The PDK used here is IHP SG13G2 with a modified .lib file: the timing, capacitance and power values were changed, while the .lef, .gds and wire RC files are unchanged. All results below are for the modified .lib, and differ from what the original PDK gives.

--- src/rtl/multi_datapath_p_pkg.sv ---
// multi_datapath_p_pkg: opcodes, FSM states, flag indices and instruction field offsets
package multi_datapath_p_pkg;
    localparam int OP_NOP  = 0;
    localparam int OP_LDI  = 1;
    localparam int OP_ADD  = 2;
    localparam int OP_SUB  = 3;
    localparam int OP_AND  = 4;
    localparam int OP_OR   = 5;
    localparam int OP_XOR  = 6;
    localparam int OP_MOV  = 7;
    localparam int OP_SHL  = 8;
    localparam int OP_CMP  = 9;
    localparam int OP_HALT = 31;

    localparam int FZ = 3;
    localparam int FN = 2;
    localparam int FC = 1;
    localparam int FV = 0;

    typedef enum logic [2:0] {
        S_IDLE,
        S_FETCH,
        S_DECODE,
        S_EXECUTE,
        S_WRITEBACK,
        S_HALT
    } state_t;

    // Instruction word is {opcode, rs, rd, imm}, MSB to LSB
    function automatic int rd_lo(input int imm_w);
        return imm_w;
    endfunction

    function automatic int rs_lo(input int imm_w, input int reg_w);
        return imm_w + reg_w;
    endfunction
endpackage

--- src/rtl/multi_datapath_p_alu.sv ---
// alu_p: combinational result, write-enable, illegal flag and next flags for one opcode
module alu_p
    import multi_datapath_p_pkg::*;
#(
    parameter int DATA_WIDTH = 36,
    parameter int OPC_WIDTH  = 5
) (
    input  logic [OPC_WIDTH-1:0]  op_i,
    input  logic [DATA_WIDTH-1:0] a_i,
    input  logic [DATA_WIDTH-1:0] b_i,
    input  logic [DATA_WIDTH-1:0] imm_i,
    input  logic [3:0]            flags_i,
    output logic [DATA_WIDTH-1:0] result_o,
    output logic [3:0]            flags_o,
    output logic                  wr_o,
    output logic                  illegal_o
);
    localparam int M = DATA_WIDTH - 1;

    logic [DATA_WIDTH:0] sum;
    logic [DATA_WIDTH:0] diff;
    logic                zn;

    always_comb begin
        sum       = {1'b0, a_i} + {1'b0, b_i};
        diff      = {1'b0, a_i} - {1'b0, b_i};
        result_o  = a_i;
        flags_o   = flags_i;
        wr_o      = 1'b0;
        illegal_o = 1'b0;
        zn        = 1'b0;
        case (int'(op_i))
            OP_NOP, OP_HALT: ;
            OP_LDI: begin
                result_o = imm_i;
                wr_o     = 1'b1;
            end
            OP_ADD: begin
                result_o    = sum[M:0];
                wr_o        = 1'b1;
                zn          = 1'b1;
                flags_o[FC] = sum[DATA_WIDTH];
                flags_o[FV] = (a_i[M] == b_i[M]) && (sum[M] != a_i[M]);
            end
            OP_SUB, OP_CMP: begin
                result_o    = diff[M:0];
                wr_o        = int'(op_i) == OP_SUB;
                zn          = 1'b1;
                flags_o[FC] = diff[DATA_WIDTH];
                flags_o[FV] = (a_i[M] != b_i[M]) && (diff[M] != a_i[M]);
            end
            OP_AND, OP_OR, OP_XOR: begin
                result_o    = int'(op_i) == OP_AND ? a_i & b_i :
                              int'(op_i) == OP_OR  ? a_i | b_i : a_i ^ b_i;
                wr_o        = 1'b1;
                zn          = 1'b1;
                flags_o[FC] = 1'b0;
                flags_o[FV] = 1'b0;
            end
            OP_MOV: begin
                result_o = b_i;
                wr_o     = 1'b1;
            end
            OP_SHL: begin
                result_o    = {a_i[M-1:0], 1'b0};
                wr_o        = 1'b1;
                zn          = 1'b1;
                flags_o[FC] = a_i[M];
                flags_o[FV] = 1'b0;
            end
            default: illegal_o = 1'b1;
        endcase
        if (zn) begin
            flags_o[FZ] = result_o == '0;
            flags_o[FN] = result_o[M];
        end
    end
endmodule

--- src/rtl/multi_datapath_p.sv ---
// multi_datapath_p: multi-cycle datapath with fetch handshake, regfile, ALU and registered flags
module multi_datapath_p
    import multi_datapath_p_pkg::*;
#(
    parameter int DATA_WIDTH = 36,
    parameter int REG_ADDR_W = 5,
    parameter int IMM_WIDTH  = 8,
    parameter int OPC_WIDTH  = 5,
    localparam int INSTR_WIDTH = OPC_WIDTH + 2 * REG_ADDR_W + IMM_WIDTH
) (
    input  logic                   clk,
    input  logic                   reset,
    input  logic                   run,
    output logic                   fetch_req,
    input  logic                   fetch_ack,
    input  logic [INSTR_WIDTH-1:0] fetch_data,
    output logic                   busy,
    output logic                   halted,
    output logic                   retire,
    output logic                   illegal,
    output logic [3:0]             flags,
    input  logic [REG_ADDR_W-1:0]  dbg_addr,
    output logic [DATA_WIDTH-1:0]  dbg_data
);
    localparam int NREG  = 2 ** REG_ADDR_W;
    localparam int RD_LO = rd_lo(IMM_WIDTH);
    localparam int RS_LO = rs_lo(IMM_WIDTH, REG_ADDR_W);

    state_t                  state_q;
    logic [INSTR_WIDTH-1:0]  ir_q;
    logic [DATA_WIDTH-1:0]   rf_q [NREG];
    logic [DATA_WIDTH-1:0]   opa_q, opb_q, res_q;
    logic [3:0]              flags_q;
    logic                    wr_q, fetch_req_q, busy_q, halted_q, retire_q, illegal_q;

    logic [OPC_WIDTH-1:0]    opc;
    logic [REG_ADDR_W-1:0]   rs, rd;
    logic [DATA_WIDTH-1:0]   res_d;
    logic [3:0]              flags_d;
    logic                    wr_d, illegal_d;

    assign opc = ir_q[INSTR_WIDTH-1 -: OPC_WIDTH];
    assign rs  = ir_q[RS_LO +: REG_ADDR_W];
    assign rd  = ir_q[RD_LO +: REG_ADDR_W];

    alu_p #(.DATA_WIDTH(DATA_WIDTH), .OPC_WIDTH(OPC_WIDTH)) u_alu (
        .op_i      (opc),
        .a_i       (opa_q),
        .b_i       (opb_q),
        .imm_i     (DATA_WIDTH'(ir_q[IMM_WIDTH-1:0])),
        .flags_i   (flags_q),
        .result_o  (res_d),
        .flags_o   (flags_d),
        .wr_o      (wr_d),
        .illegal_o (illegal_d)
    );

    always_ff @(posedge clk or negedge reset) begin
        if (!reset) begin
            state_q     <= S_IDLE;
            ir_q        <= '0;
            opa_q       <= '0;
            opb_q       <= '0;
            res_q       <= '0;
            flags_q     <= '0;
            wr_q        <= 1'b0;
            fetch_req_q <= 1'b0;
            busy_q      <= 1'b0;
            halted_q    <= 1'b0;
            retire_q    <= 1'b0;
            illegal_q   <= 1'b0;
            for (int i = 0; i < NREG; i++) rf_q[i] <= '0;
        end else begin
            retire_q  <= 1'b0;
            illegal_q <= 1'b0;
            case (state_q)
                S_IDLE: if (run) begin
                    state_q     <= S_FETCH;
                    fetch_req_q <= 1'b1;
                    busy_q      <= 1'b1;
                end
                S_FETCH: if (fetch_ack) begin
                    ir_q        <= fetch_data;
                    fetch_req_q <= 1'b0;
                    state_q     <= S_DECODE;
                end
                S_DECODE: begin
                    opa_q   <= rf_q[rd];
                    opb_q   <= rf_q[rs];
                    state_q <= S_EXECUTE;
                end
                S_EXECUTE: begin
                    res_q     <= res_d;
                    flags_q   <= flags_d;
                    wr_q      <= wr_d;
                    retire_q  <= 1'b1;
                    illegal_q <= illegal_d;
                    state_q   <= S_WRITEBACK;
                end
                S_WRITEBACK: begin
                    if (wr_q) rf_q[rd] <= res_q;
                    if (int'(opc) == OP_HALT) begin
                        state_q  <= S_HALT;
                        busy_q   <= 1'b0;
                        halted_q <= 1'b1;
                    end else begin
                        state_q     <= S_FETCH;
                        fetch_req_q <= 1'b1;
                    end
                end
                S_HALT: ;
                default: state_q <= S_IDLE;
            endcase
        end
    end

    assign fetch_req = fetch_req_q;
    assign busy      = busy_q;
    assign halted    = halted_q;
    assign retire    = retire_q;
    assign illegal   = illegal_q;
    assign flags     = flags_q;
    assign dbg_data  = rf_q[dbg_addr];
endmodule

--- config.mk ---
export PLATFORM = ihp-sg13g2
export DESIGN_NAME = multi_datapath_p
export DESIGN_NICKNAME = d
export VERILOG_FILES = /design/src/rtl/multi_datapath_p_pkg.sv /design/src/rtl/multi_datapath_p_alu.sv /design/src/rtl/multi_datapath_p.sv
export SDC_FILE = /design/constraint.sdc
export NUM_CORES = 2
export LEC_CHECK = 0
export BUFFER_PORTS_ARGS = -buffer_cell sg13g2_buf_2
export CORE_MARGIN = 30
export CORE_UTILIZATION = 60
export DETAILED_ROUTE_END_ITERATION = 8
export LIB_FILES = /design/modified/sg13g2_stdcell_typ_1p20V_25C.lib
export PLACE_DENSITY_LB_ADDON = 0.05
export SLEW_MARGIN = 20
export SYNTH_ARGS = -nofsm -noshare
export SYNTH_HDL_FRONTEND = slang
export SYNTH_SLANG_ARGS = --single-unit
--- constraint.sdc ---
create_clock -name clk -period 4.4 [get_ports clk]
set_input_delay 0.66 -clock clk [delete_from_list [all_inputs] [get_ports clk]]
set_output_delay 0.66 -clock clk [all_outputs]
set_load 0.03 [all_outputs]
--- ihp-sg13g2_excerpts/config.mk ---
# Some lines of ihp-sg13g2/config.mk
# A value set with ?= is a default, which the design's own settings replace.
export DONT_USE_CELLS += \
sg13g2_lgcp_1 \
sg13g2_sighold \
sg13g2_slgcp_1 \
sg13g2_dfrbp_2
export CORE_MARGIN ?= 17.5
export PLACE_DENSITY ?= 0.65
export MIN_ROUTING_LAYER    ?= Metal2
export MAX_ROUTING_LAYER    ?= Metal5
--- ihp-sg13g2_excerpts/tech.lef ---
# Some lines of ihp-sg13g2/lef/sg13g2_tech.lef
LAYER Metal1
  TYPE ROUTING ;
  DIRECTION HORIZONTAL ;
  PITCH 0.42 ;
  WIDTH 0.16 ;
END Metal1
LAYER Metal2
  TYPE ROUTING ;
  DIRECTION VERTICAL ;
  PITCH 0.48 ;
  WIDTH 0.20 ;
END Metal2
LAYER Metal3
  TYPE ROUTING ;
  DIRECTION HORIZONTAL ;
  PITCH 0.42 ;
  WIDTH 0.20 ;
END Metal3
LAYER Metal4
  TYPE ROUTING ;
  DIRECTION VERTICAL ;
  PITCH 0.48 ;
  WIDTH 0.20 ;
END Metal4
LAYER Metal5
  TYPE ROUTING ;
  DIRECTION HORIZONTAL ;
  PITCH 0.42 ;
  WIDTH 0.20 ;
END Metal5
# Some lines of ihp-sg13g2/lef/sg13g2_stdcell.lef
SITE CoreSite
  CLASS CORE ;
  SIZE 0.48 BY 3.78 ;
END CoreSite
--- ihp-sg13g2_excerpts/setRC.tcl ---
# Some lines of ihp-sg13g2/setRC.tcl
# kohm/um and pF/um, for estimates until the routed wires are extracted.
set_layer_rc -layer Metal2 -resistance 2.53519E-03 -capacitance 1.69121E-04
set_layer_rc -layer Metal3 -resistance 1.54329E-03 -capacitance 1.82832E-04
set_layer_rc -layer Metal4 -resistance 6.31424E-04 -capacitance 1.66454E-04
set_layer_rc -layer Metal5 -resistance 6.84051E-04 -capacitance 8.57431E-05
set_wire_rc -signal -resistance 2.07259E-03 -capacitance 1.73072E-04
set_wire_rc -clock -resistance 2.48603E-03 -capacitance 1.44812E-04
--- ihp-sg13g2_excerpts/modified/cells.lib ---
/* modified .lib: these are not the original PDK's values */
/* An excerpt, not the whole library; the values are the modified ones that the flow read. Cells:
   for some kinds of gate, the type with the most instances after synthesis. Some cells of the worst
   setup path after synthesis are included. Some of that path's arcs have their delay table, with
   only the index points near the path's slews and loads. Of an arc's conditions, only those that
   set its delay on the path are kept. Further tables are examples, with their first few index
   points only. Everything else is left out. */
/* /design/modified/sg13g2_stdcell_typ_1p20V_25C.lib (modified) */
library (sg13g2_stdcell_typ_1p20V_25C) {
  delay_model : table_lookup;
  capacitive_load_unit (1,pf);
  leakage_power_unit : "1pW";
  time_unit : "1ns";
  voltage_unit : "1V";
  nom_voltage : 1.2;
  power_lut_template (POWER_7x7ds1) {
    variable_1 : input_transition_time;
    variable_2 : total_output_net_capacitance;
  }
  lu_table_template (TIMING_DELAY_7x7ds1) {
    variable_1 : input_net_transition;
    variable_2 : total_output_net_capacitance;
  }
  power_lut_template (passive_POWER_7x1ds1) {
    variable_1 : input_transition_time;
  }
  cell (sg13g2_a21oi_1) {
    area : 9.072;
    cell_leakage_power : 109.898;
    pin (Y) {
      direction : "output";
      function : "!((A1*A2)+B1)";
      timing () {
        related_pin : "A1";
        timing_sense : negative_unate;
        timing_type : combinational;
        cell_rise (TIMING_DELAY_7x7ds1) {
          index_1 ("0.0186, 0.0966");
          index_2 ("0.001, 0.0234, 0.039");
          values ( \
            "0.0351826, 0.134027, 0.201552", \
            "0.0544859, 0.158371, 0.226214" \
          );
        }
      }
    }
    pin (A1) {
      direction : "input";
      capacitance : 0.00304406;
    }
    pin (A2) {
      direction : "input";
      capacitance : 0.00307998;
    }
    pin (B1) {
      direction : "input";
      capacitance : 0.00290707;
    }
  }
  cell (sg13g2_and2_1) {
    area : 9.072;
    cell_leakage_power : 141.738;
    pin (X) {
      direction : "output";
      function : "(A*B)";
      timing () {
        related_pin : "A";
        timing_sense : positive_unate;
        timing_type : combinational;
        cell_rise (TIMING_DELAY_7x7ds1) {
          index_1 ("0.0186, 0.0966, 0.174");
          index_2 ("0.001, 0.0234");
          values ( \
            "0.0470712, 0.0959082", \
            "0.0699259, 0.119454", \
            "0.0849238, 0.135038" \
          );
        }
      }
    }
    pin (A) {
      direction : "input";
      capacitance : 0.00188149;
    }
    pin (B) {
      direction : "input";
      capacitance : 0.00187673;
    }
  }
  cell (sg13g2_buf_1) {
    area : 7.2576;
    cell_leakage_power : 79.4282;
    pin (X) {
      direction : "output";
      function : "A";
      timing () {
        related_pin : "A";
        timing_sense : positive_unate;
        timing_type : combinational;
        cell_rise (TIMING_DELAY_7x7ds1) {
          index_1 ("0.0186, 0.0966, 0.174, 0.3294");
          index_2 ("0.001, 0.0234, 0.039, 0.0648, 0.108, 0.18");
          values ( \
            "0.0342936, 0.0795673, 0.109635, 0.159265, 0.242169, 0.38034", \
            "0.0572523, 0.102967, 0.133084, 0.182636, 0.265667, 0.403771", \
            "0.0716137, 0.117838, 0.147897, 0.197533, 0.280452, 0.418766", \
            "0.0917065, 0.139866, 0.169868, 0.21928, 0.302102, 0.440282" \
          );
        }
      }
      internal_power () {
        related_pin : "A";
        rise_power (POWER_7x7ds1) {
          index_1 ("0.0186, 0.0966, 0.174");
          index_2 ("0.001, 0.0234");
          values ( \
            "0.00668587, 0.00716557", \
            "0.00636837, 0.00676156", \
            "0.00641282, 0.00670126" \
          );
        }
      }
    }
    pin (A) {
      direction : "input";
      capacitance : 0.00196915;
    }
  }
  cell (sg13g2_dfrbpq_1) {
    area : 48.9888;
    cell_leakage_power : 474.78;
    pin (Q) {
      direction : "output";
      function : "IQ";
      timing () {
        related_pin : "CLK";
        timing_sense : non_unate;
        timing_type : rising_edge;
        cell_rise (TIMING_DELAY_7x7ds1) {
          index_1 ("0.0186, 0.0966, 0.174");
          index_2 ("0.001, 0.0234, 0.039");
          values ( \
            "0.143807, 0.203832, 0.243682", \
            "0.178372, 0.238926, 0.278883", \
            "0.201988, 0.26243, 0.302377" \
          );
        }
      }
    }
    pin (CLK) {
      direction : "input";
      capacitance : 0.00224344;
      internal_power () {
        rise_power (passive_POWER_7x1ds1) {
          index_1 ("0.0186, 0.0966");
          values ( \
            "0.0195528, 0.0188691" \
          );
        }
      }
    }
    pin (D) {
      direction : "input";
      capacitance : 0.00114989;
    }
    pin (RESET_B) {
      direction : "input";
      capacitance : 0.00412019;
    }
    ff (IQ,IQN) {
      clear : "RESET_B'";
      clocked_on : "CLK";
      next_state : "D";
    }
  }
  cell (sg13g2_inv_1) {
    area : 5.4432;
    cell_leakage_power : 34.0217;
    pin (Y) {
      direction : "output";
      function : "!(A)";
      timing () {
        related_pin : "A";
        timing_sense : negative_unate;
        timing_type : combinational;
        cell_rise (TIMING_DELAY_7x7ds1) {
          index_1 ("0.0186, 0.0966");
          index_2 ("0.001, 0.0234, 0.039");
          values ( \
            "0.0143953, 0.0594278, 0.0896959", \
            "0.0278834, 0.0891653, 0.120639" \
          );
        }
      }
    }
    pin (A) {
      direction : "input";
      capacitance : 0.0028101;
    }
  }
  cell (sg13g2_mux2_1) {
    area : 18.144;
    cell_leakage_power : 189.681;
    pin (X) {
      direction : "output";
      function : "(!S*A0)+(S*A1)";
      timing () {
        related_pin : "A1";
        timing_sense : positive_unate;
        timing_type : combinational;
        cell_fall (TIMING_DELAY_7x7ds1) {
          index_1 ("0.0186, 0.0966");
          index_2 ("0.0234, 0.039, 0.0648");
          values ( \
            "0.115085, 0.140221, 0.179383", \
            "0.136973, 0.16224, 0.201452" \
          );
        }
      }
      internal_power () {
        related_pin : "S";
        rise_power (POWER_7x7ds1) {
          index_1 ("0.0186, 0.0966, 0.174");
          index_2 ("0.001, 0.0234, 0.039");
          values ( \
            "0.015249, 0.0158884, 0.0159346", \
            "0.0150955, 0.0157025, 0.0158006", \
            "0.0150431, 0.0155311, 0.0156346" \
          );
        }
      }
    }
    pin (A0) {
      direction : "input";
      capacitance : 0.00305861;
    }
    pin (A1) {
      direction : "input";
      capacitance : 0.00317307;
    }
    pin (S) {
      direction : "input";
      capacitance : 0.00555534;
    }
  }
  cell (sg13g2_mux4_1) {
    area : 38.1024;
    pin (X) {
      direction : "output";
      function : "(A0*(!S0*!S1))+(A1*(S0*!S1))+(A2*(!S0*S1))+(A3*(S0*S1))";
      timing () {
        related_pin : "S0";
        timing_sense : negative_unate;
        timing_type : combinational;
        when : "(A2 * !A3 * S1)";
        cell_fall (TIMING_DELAY_7x7ds1) {
          index_1 ("0.0966, 0.174, 0.3294, 0.6408");
          index_2 ("0.001, 0.0234");
          values ( \
            "0.157067, 0.211205", \
            "0.173989, 0.228068", \
            "0.198888, 0.252839", \
            "0.236087, 0.290218" \
          );
        }
      }
    }
    pin (A0) {
      direction : "input";
      capacitance : 0.00306064;
    }
    pin (A1) {
      direction : "input";
      capacitance : 0.00303571;
    }
    pin (A2) {
      direction : "input";
      capacitance : 0.00305916;
    }
    pin (A3) {
      direction : "input";
      capacitance : 0.00312709;
    }
    pin (S0) {
      direction : "input";
      capacitance : 0.00907366;
    }
    pin (S1) {
      direction : "input";
      capacitance : 0.00551985;
    }
  }
  cell (sg13g2_nand2_1) {
    area : 7.2576;
    cell_leakage_power : 44.6851;
    pin (Y) {
      direction : "output";
      function : "!(A*B)";
      timing () {
        related_pin : "A";
        timing_sense : negative_unate;
        timing_type : combinational;
        cell_rise (TIMING_DELAY_7x7ds1) {
          index_1 ("0.0186, 0.0966, 0.174");
          index_2 ("0.001, 0.0234, 0.039");
          values ( \
            "0.0179472, 0.0686196, 0.102776", \
            "0.0345274, 0.102315, 0.13769", \
            "0.0428016, 0.129013, 0.168613" \
          );
        }
      }
    }
    pin (A) {
      direction : "input";
      capacitance : 0.0026262;
    }
    pin (B) {
      direction : "input";
      capacitance : 0.00271009;
    }
  }
  cell (sg13g2_nor2_1) {
    area : 7.2576;
    cell_leakage_power : 46.4372;
    pin (Y) {
      direction : "output";
      function : "!(A+B)";
      timing () {
        related_pin : "A";
        timing_sense : negative_unate;
        timing_type : combinational;
        cell_rise (TIMING_DELAY_7x7ds1) {
          index_1 ("0.0186, 0.0966, 0.174");
          index_2 ("0.001, 0.0234");
          values ( \
            "0.029783, 0.122771", \
            "0.0465835, 0.144868", \
            "0.0557123, 0.164149" \
          );
        }
      }
    }
    pin (A) {
      direction : "input";
      capacitance : 0.0031319;
    }
    pin (B) {
      direction : "input";
      capacitance : 0.00300663;
    }
  }
  cell (sg13g2_o21ai_1) {
    area : 9.072;
    cell_leakage_power : 68.3856;
    pin (Y) {
      direction : "output";
      function : "!((A1+A2)*B1)";
      timing () {
        related_pin : "A1";
        timing_sense : negative_unate;
        timing_type : combinational;
        cell_rise (TIMING_DELAY_7x7ds1) {
          index_1 ("0.0186, 0.0966, 0.174");
          index_2 ("0.001, 0.0234");
          values ( \
            "0.0601573, 0.201264", \
            "0.0858135, 0.230429", \
            "0.102496, 0.255389" \
          );
        }
      }
    }
    pin (A1) {
      direction : "input";
      capacitance : 0.00276467;
    }
    pin (A2) {
      direction : "input";
      capacitance : 0.00273929;
    }
    pin (B1) {
      direction : "input";
      capacitance : 0.0026319;
    }
  }
  cell (sg13g2_or2_1) {
    area : 9.072;
    cell_leakage_power : 124.087;
    pin (X) {
      direction : "output";
      function : "(A+B)";
      timing () {
        related_pin : "A";
        timing_sense : positive_unate;
        timing_type : combinational;
        cell_rise (TIMING_DELAY_7x7ds1) {
          index_1 ("0.0186, 0.0966");
          index_2 ("0.001, 0.0234");
          values ( \
            "0.043966, 0.095426", \
            "0.0729537, 0.124822" \
          );
        }
      }
    }
    pin (A) {
      direction : "input";
      capacitance : 0.00241938;
    }
    pin (B) {
      direction : "input";
      capacitance : 0.00225118;
    }
  }
  cell (sg13g2_xnor2_1) {
    area : 14.5152;
    cell_leakage_power : 198.662;
    pin (Y) {
      direction : "output";
      function : "!(A^B)";
      timing () {
        related_pin : "A";
        timing_sense : non_unate;
        timing_type : combinational;
        cell_rise (TIMING_DELAY_7x7ds1) {
          index_1 ("0.0186, 0.0966, 0.174");
          index_2 ("0.001, 0.0234, 0.039");
          values ( \
            "0.0271981, 0.0932075, 0.138174", \
            "0.0409689, 0.109291, 0.15444", \
            "0.0495236, 0.123184, 0.168721" \
          );
        }
      }
    }
    pin (A) {
      direction : "input";
      capacitance : 0.00427256;
    }
    pin (B) {
      direction : "input";
      capacitance : 0.00386712;
    }
  }
}
The following results are with the modified .lib, not the original.
# The excerpt's cells in the synthesized netlist

Instances and area:

| library cell     | number | total area (µm²) |
|---|---|---|
| buf_1            | 1,966  | 14,268.4 |
| dfrbpq_1         | 1,296  | 63,489.5 |
| mux2_1           | 1,288  | 23,369.5 |
| mux4_1           | 992    | 37,797.6 |
| o21ai_1          | 325    | 2,948.4 |
| nand2_1          | 317    | 2,300.7 |
| nor2_1           | 258    | 1,872.5 |
| a21oi_1          | 248    | 2,249.9 |
| inv_1            | 56     | 304.8 |
| and2_1           | 43     | 390.1 |
| xnor2_1          | 29     | 420.9 |
| or2_1            | 27     | 244.9 |
| other types (26) | 932    | 10,494.0 |
| total            | 7,777  | 160,151.1 |

# Cell delays on the worst setup path before layout

No wires, ideal clock.

Path kind: input to output
Arrival at the input port: 0.6600 ns

Arcs:

| library cell | pins    | edge in and out | input transition (ns) | fanout | load (pF) | cell delay (ns) |
|---|---|---|---|---|---|---|
| buf_1        | A -> X  | rise -> rise    | 0.0000                | 4      | 0.0080    | 0.0429 |
| buf_1        | A -> X  | rise -> rise    | 0.0289                | 8      | 0.0777    | 0.1871 |
| buf_1        | A -> X  | rise -> rise    | 0.2227                | 9      | 0.0182    | 0.1140 |
| buf_1        | A -> X  | rise -> rise    | 0.0596                | 10     | 0.0523    | 0.1475 |
| buf_1        | A -> X  | rise -> rise    | 0.1520                | 10     | 0.0663    | 0.1961 |
| mux4_1       | S0 -> X | rise -> fall    | 0.1911                | 1      | 0.0031    | 0.1819 |
| mux2_1       | A1 -> X | fall -> fall    | 0.0276                | 1      | 0.0300    | 0.1282 |

Data arrival time: 1.6577 ns
Data required time: 3.7400 ns
Path slack: 2.0823 ns

The following results are with the modified .lib, not the original.
==> key figures <==
Logic synthesis
  • Seq/Total Area, Yosys: 0.396
  • Yosys top cell area share: 0.396
  • Synth Area per Inst: 20.6 um2
  • Flops & latches, synth: 1296
  • Syn nets: 7809
  • Yosys warning count: 1
  • Post-Syn Area: 160000 um2
  • Synth cell types: 38
  • Area leader, netlist: dfrbpq_1
  • Area contributors post-synth: dfrbpq_1 40%, mux4_1 24%, mux2_1 15%, buf_1 8.9%, o21ai_1 1.8%
  • Syn Inst Count: 7777

Finish
  • Post-layout nets: 7158
  • Layout cell share with drive strength beyond 1: 0.0442
  • Area growth syn-to-layout: 1.71%
  • Inserted Diodes: 0
  • Post-layout util: 0.614
  • Commonest non-fill, non-tap cell in the layout: dfrbpq_1
  • Most frequent cells in the layout: 1296 x dfrbpq_1, 1288 x mux2_1, 1166 x buf_1

Critical path
  • Critical Path RT: 3740 ps
  • Slowest cell on crit path: o21ai_1
  • Type of the worst setup path: primary input to output pin
  • Most Frequent Cell on Critical Path: buf_1
  • Setup crit end kind: output pin
  • Endpoint arrival time on the critical path: 2330 ps
  • Reg2reg setup slack: 1600 ps
  • Largest delay share family, worst path: buffers and inverters
  • Buf/Inv on CP: 6
  • CP max FO: 8
  • Slowest stage delay, CP: 290 ps
  • CP Cell Sequence: buf_2, buf_1, buf_1, buf_1, buf_1, mux4_1, mux2_1, a21oi_1, o21ai_1, buf_2
  • R2R Path End: rf_q[122]
  • R2R cell count: 8
  • Critical Path Source Type: primary input
  • R2R Path Start: ir_q[11]

Power
  • Static leakage: 6.97 uW
  • Pwr dens: 402 nW/um2
  • Peak VDD IR: 0.0116 V

STA
  • Hold Vio Cnt, Final: 0
  • Setup_tns: 0 ps
  • Skew final: 14.3 ps
  • Worst slew margin: 0.579
  • RSZ-0062 raised after global routing: false
  • Achievable frequency: 0.334 GHz
  • Max-slew violations: 0
  • Max-fanout violation count: 1
  • Tmin final: 2990 ps
  • Tightest Pin Transition: 1060 ps
  • Final period utilization: 0.681
  • Final setup fails: 0

Route
  • Initial drt markers: 4371
  • Vias/cell: 8.58
  • Residual DRC: 0
  • Post-DRT Antenna Nets: 0
  • Vias: 61200
  • TritonRoute pass-1 iters: 5
  • Wire length per cell: 56.2 um
  • WL final: 400000 um

Global routing
  • Vias in the first global route: 61700
  • Initial antenna violation count: 1
  • GRT Util Overall: 0.149
  • Total congestion overflow: 0
  • First-pass GRT wire length: 561000 um
  • Largest net degree at the start of global routing: 17

Outcome
  • Status: finished, violations left
  • Failing checks: fanout limit

Placement
  • DP HPWL: 305000 um
  • Global placer's final weighted congestion: 0.517
  • Port buffer count: 76

Min path
  • Endpoint, Worst Hold: fetch_req
  • Hold Startpoint: fetch_req
  • Worst hold stages: 2
  • Hold Crit Class: flop to flop

Clock network
  • CTS tree: built
  • Reg clk slew, reported paths: 20 ps
  • Post-CTS Setup Inserts: 0
  • Clock buffer depth: 4
  • Skew-Pair Late Insertion Delay: 290 ps
  • TritonCTS Sinks: 1296
  • Cts repair resizes: 0
  • Hold Buf Count CTS: 0
  • Htree depth: 5
  • TritonCTS buffer count: 211
  • Clk root buf: buf_16

Floorplanning
  • # Taps: 0
  • Die Wd: 577 um
  • Initial core utilization: 0.604
  • # rows: 136
  • Die H: 577 um
  • Total core area: 265000 um2
  • I/O pins: 77
  • Area of the die: 333000 um2

Job
  • Max-capacitance violation count: 0
metrics by stage:
stage	cell area, um2	hold WS [ps]	power (uW)	instances	setup slack [ps]
global route	163000	267	66600	7126	1290
CTS	163000	246	65200	7126	1390
floorplan	160000	247	50200	7777	2080
detailed placement	153000	242	53700	6913	1390
global placement	153000	239	53600	6913	1400
finish	163000	241	65500	7126	1410
cell usage after synthesis:
library cell,instances
buf_1,1966
dfrbpq_1,1296
mux2_1,1288
mux4_1,992
o21ai_1,325
nand2_1,317
nor2_1,258
a21oi_1,248
a22oi_1,110
buf_2,101
nand2b_1,99
nand3_1,95
a221oi_1,82
nor2b_1,76
nor3_1,72
inv_1,56
nand4_1,53
and2_1,43
a21o_1,39
nor4_1,32
buf_4,29
xnor2_1,29
xor2_1,28
or2_1,27
buf_8,24
and3_1,19
nand3b_1,17
and4_1,16
or3_1,14
or4_1,14
nor4_2,3
and3_2,2
nor2_2,2
a21oi_2,1
buf_16,1
inv_2,1
nand2_2,1
nor3_2,1
power by group:
group	internal, uW	switching, uW
Combinational	14500	7730
Sequential	30600	1040
Clock	8250	3350
worst min-delay path: stages (launching register included):
cell      delay [ps]
dfrbpq_1         160
a21oi_1           30
nor2_1            20
worst max-delay path by stage:
stage | start | to | slack (ps) | depth (start not counted)
6_report | dbg_addr[2] | dbg_data[3] | 1410 | 10
5_1_grt | dbg_addr[2] | dbg_data[3] | 1290 | 10
4_1_cts | dbg_addr[2] | dbg_data[3] | 1390 | 10
3_5_place_dp | dbg_addr[2] | dbg_data[3] | 1390 | 10
3_3_place_gp | dbg_addr[2] | dbg_data[3] | 1400 | 10
2_1_floorplan | dbg_addr[1] | dbg_data[30] | 2080 | 7
sequential cells by signal, summed over array words and instances (netlist names):
| register | count |
|---|---|
| rf_q | 1152 |
| opa_q | 36 |
| busy | 1 |
| flags | 4 |
| res_q | 36 |
| halted | 1 |
| opb_q | 36 |
| ir_q | 23 |
| illegal | 1 |
| retire | 1 |
| wr_q | 1 |
| fetch_req | 1 |
| state_q | 3 |
cell families (layout without fill, tap and decap cells):
| logic type | Yosys count | after routing | share of synthesized area |
|---|---|---|---|
| buffers and inverters | 2178 | 1527 | 0.103 |
| AND/OR/NAND/NOR | 1161 | 1161 | 0.0627 |
| XOR/XNOR | 57 | 57 | 0.00517 |
| multiplexers | 2280 | 2280 | 0.382 |
| AO/OA/AOI/OAI | 805 | 805 | 0.0505 |
| flip-flops | 1296 | 1296 | 0.396 |
layer usage:
metal	vias to the layer above	track usage	wire [um]
Metal1	28200	-	-
Metal2	30600	0.336	187000
Metal3	2310	0.258	192000
Metal4	75	0.00793	19200
Metal5	-	0.000824	1180
area by class of cell:
| class | instances | area (um2) |
|---|---|---|
| fill | 12200 | 102000 |
| sequential | 1296 | 63500 |
| timing repair buffer | 1257 | 9290 |
| clock buffer | 213 | 9660 |
| inverter | 57 | 312 |
| multi-input combinational | 4303 | 80100 |
Power figures use the tool's default switching activity.
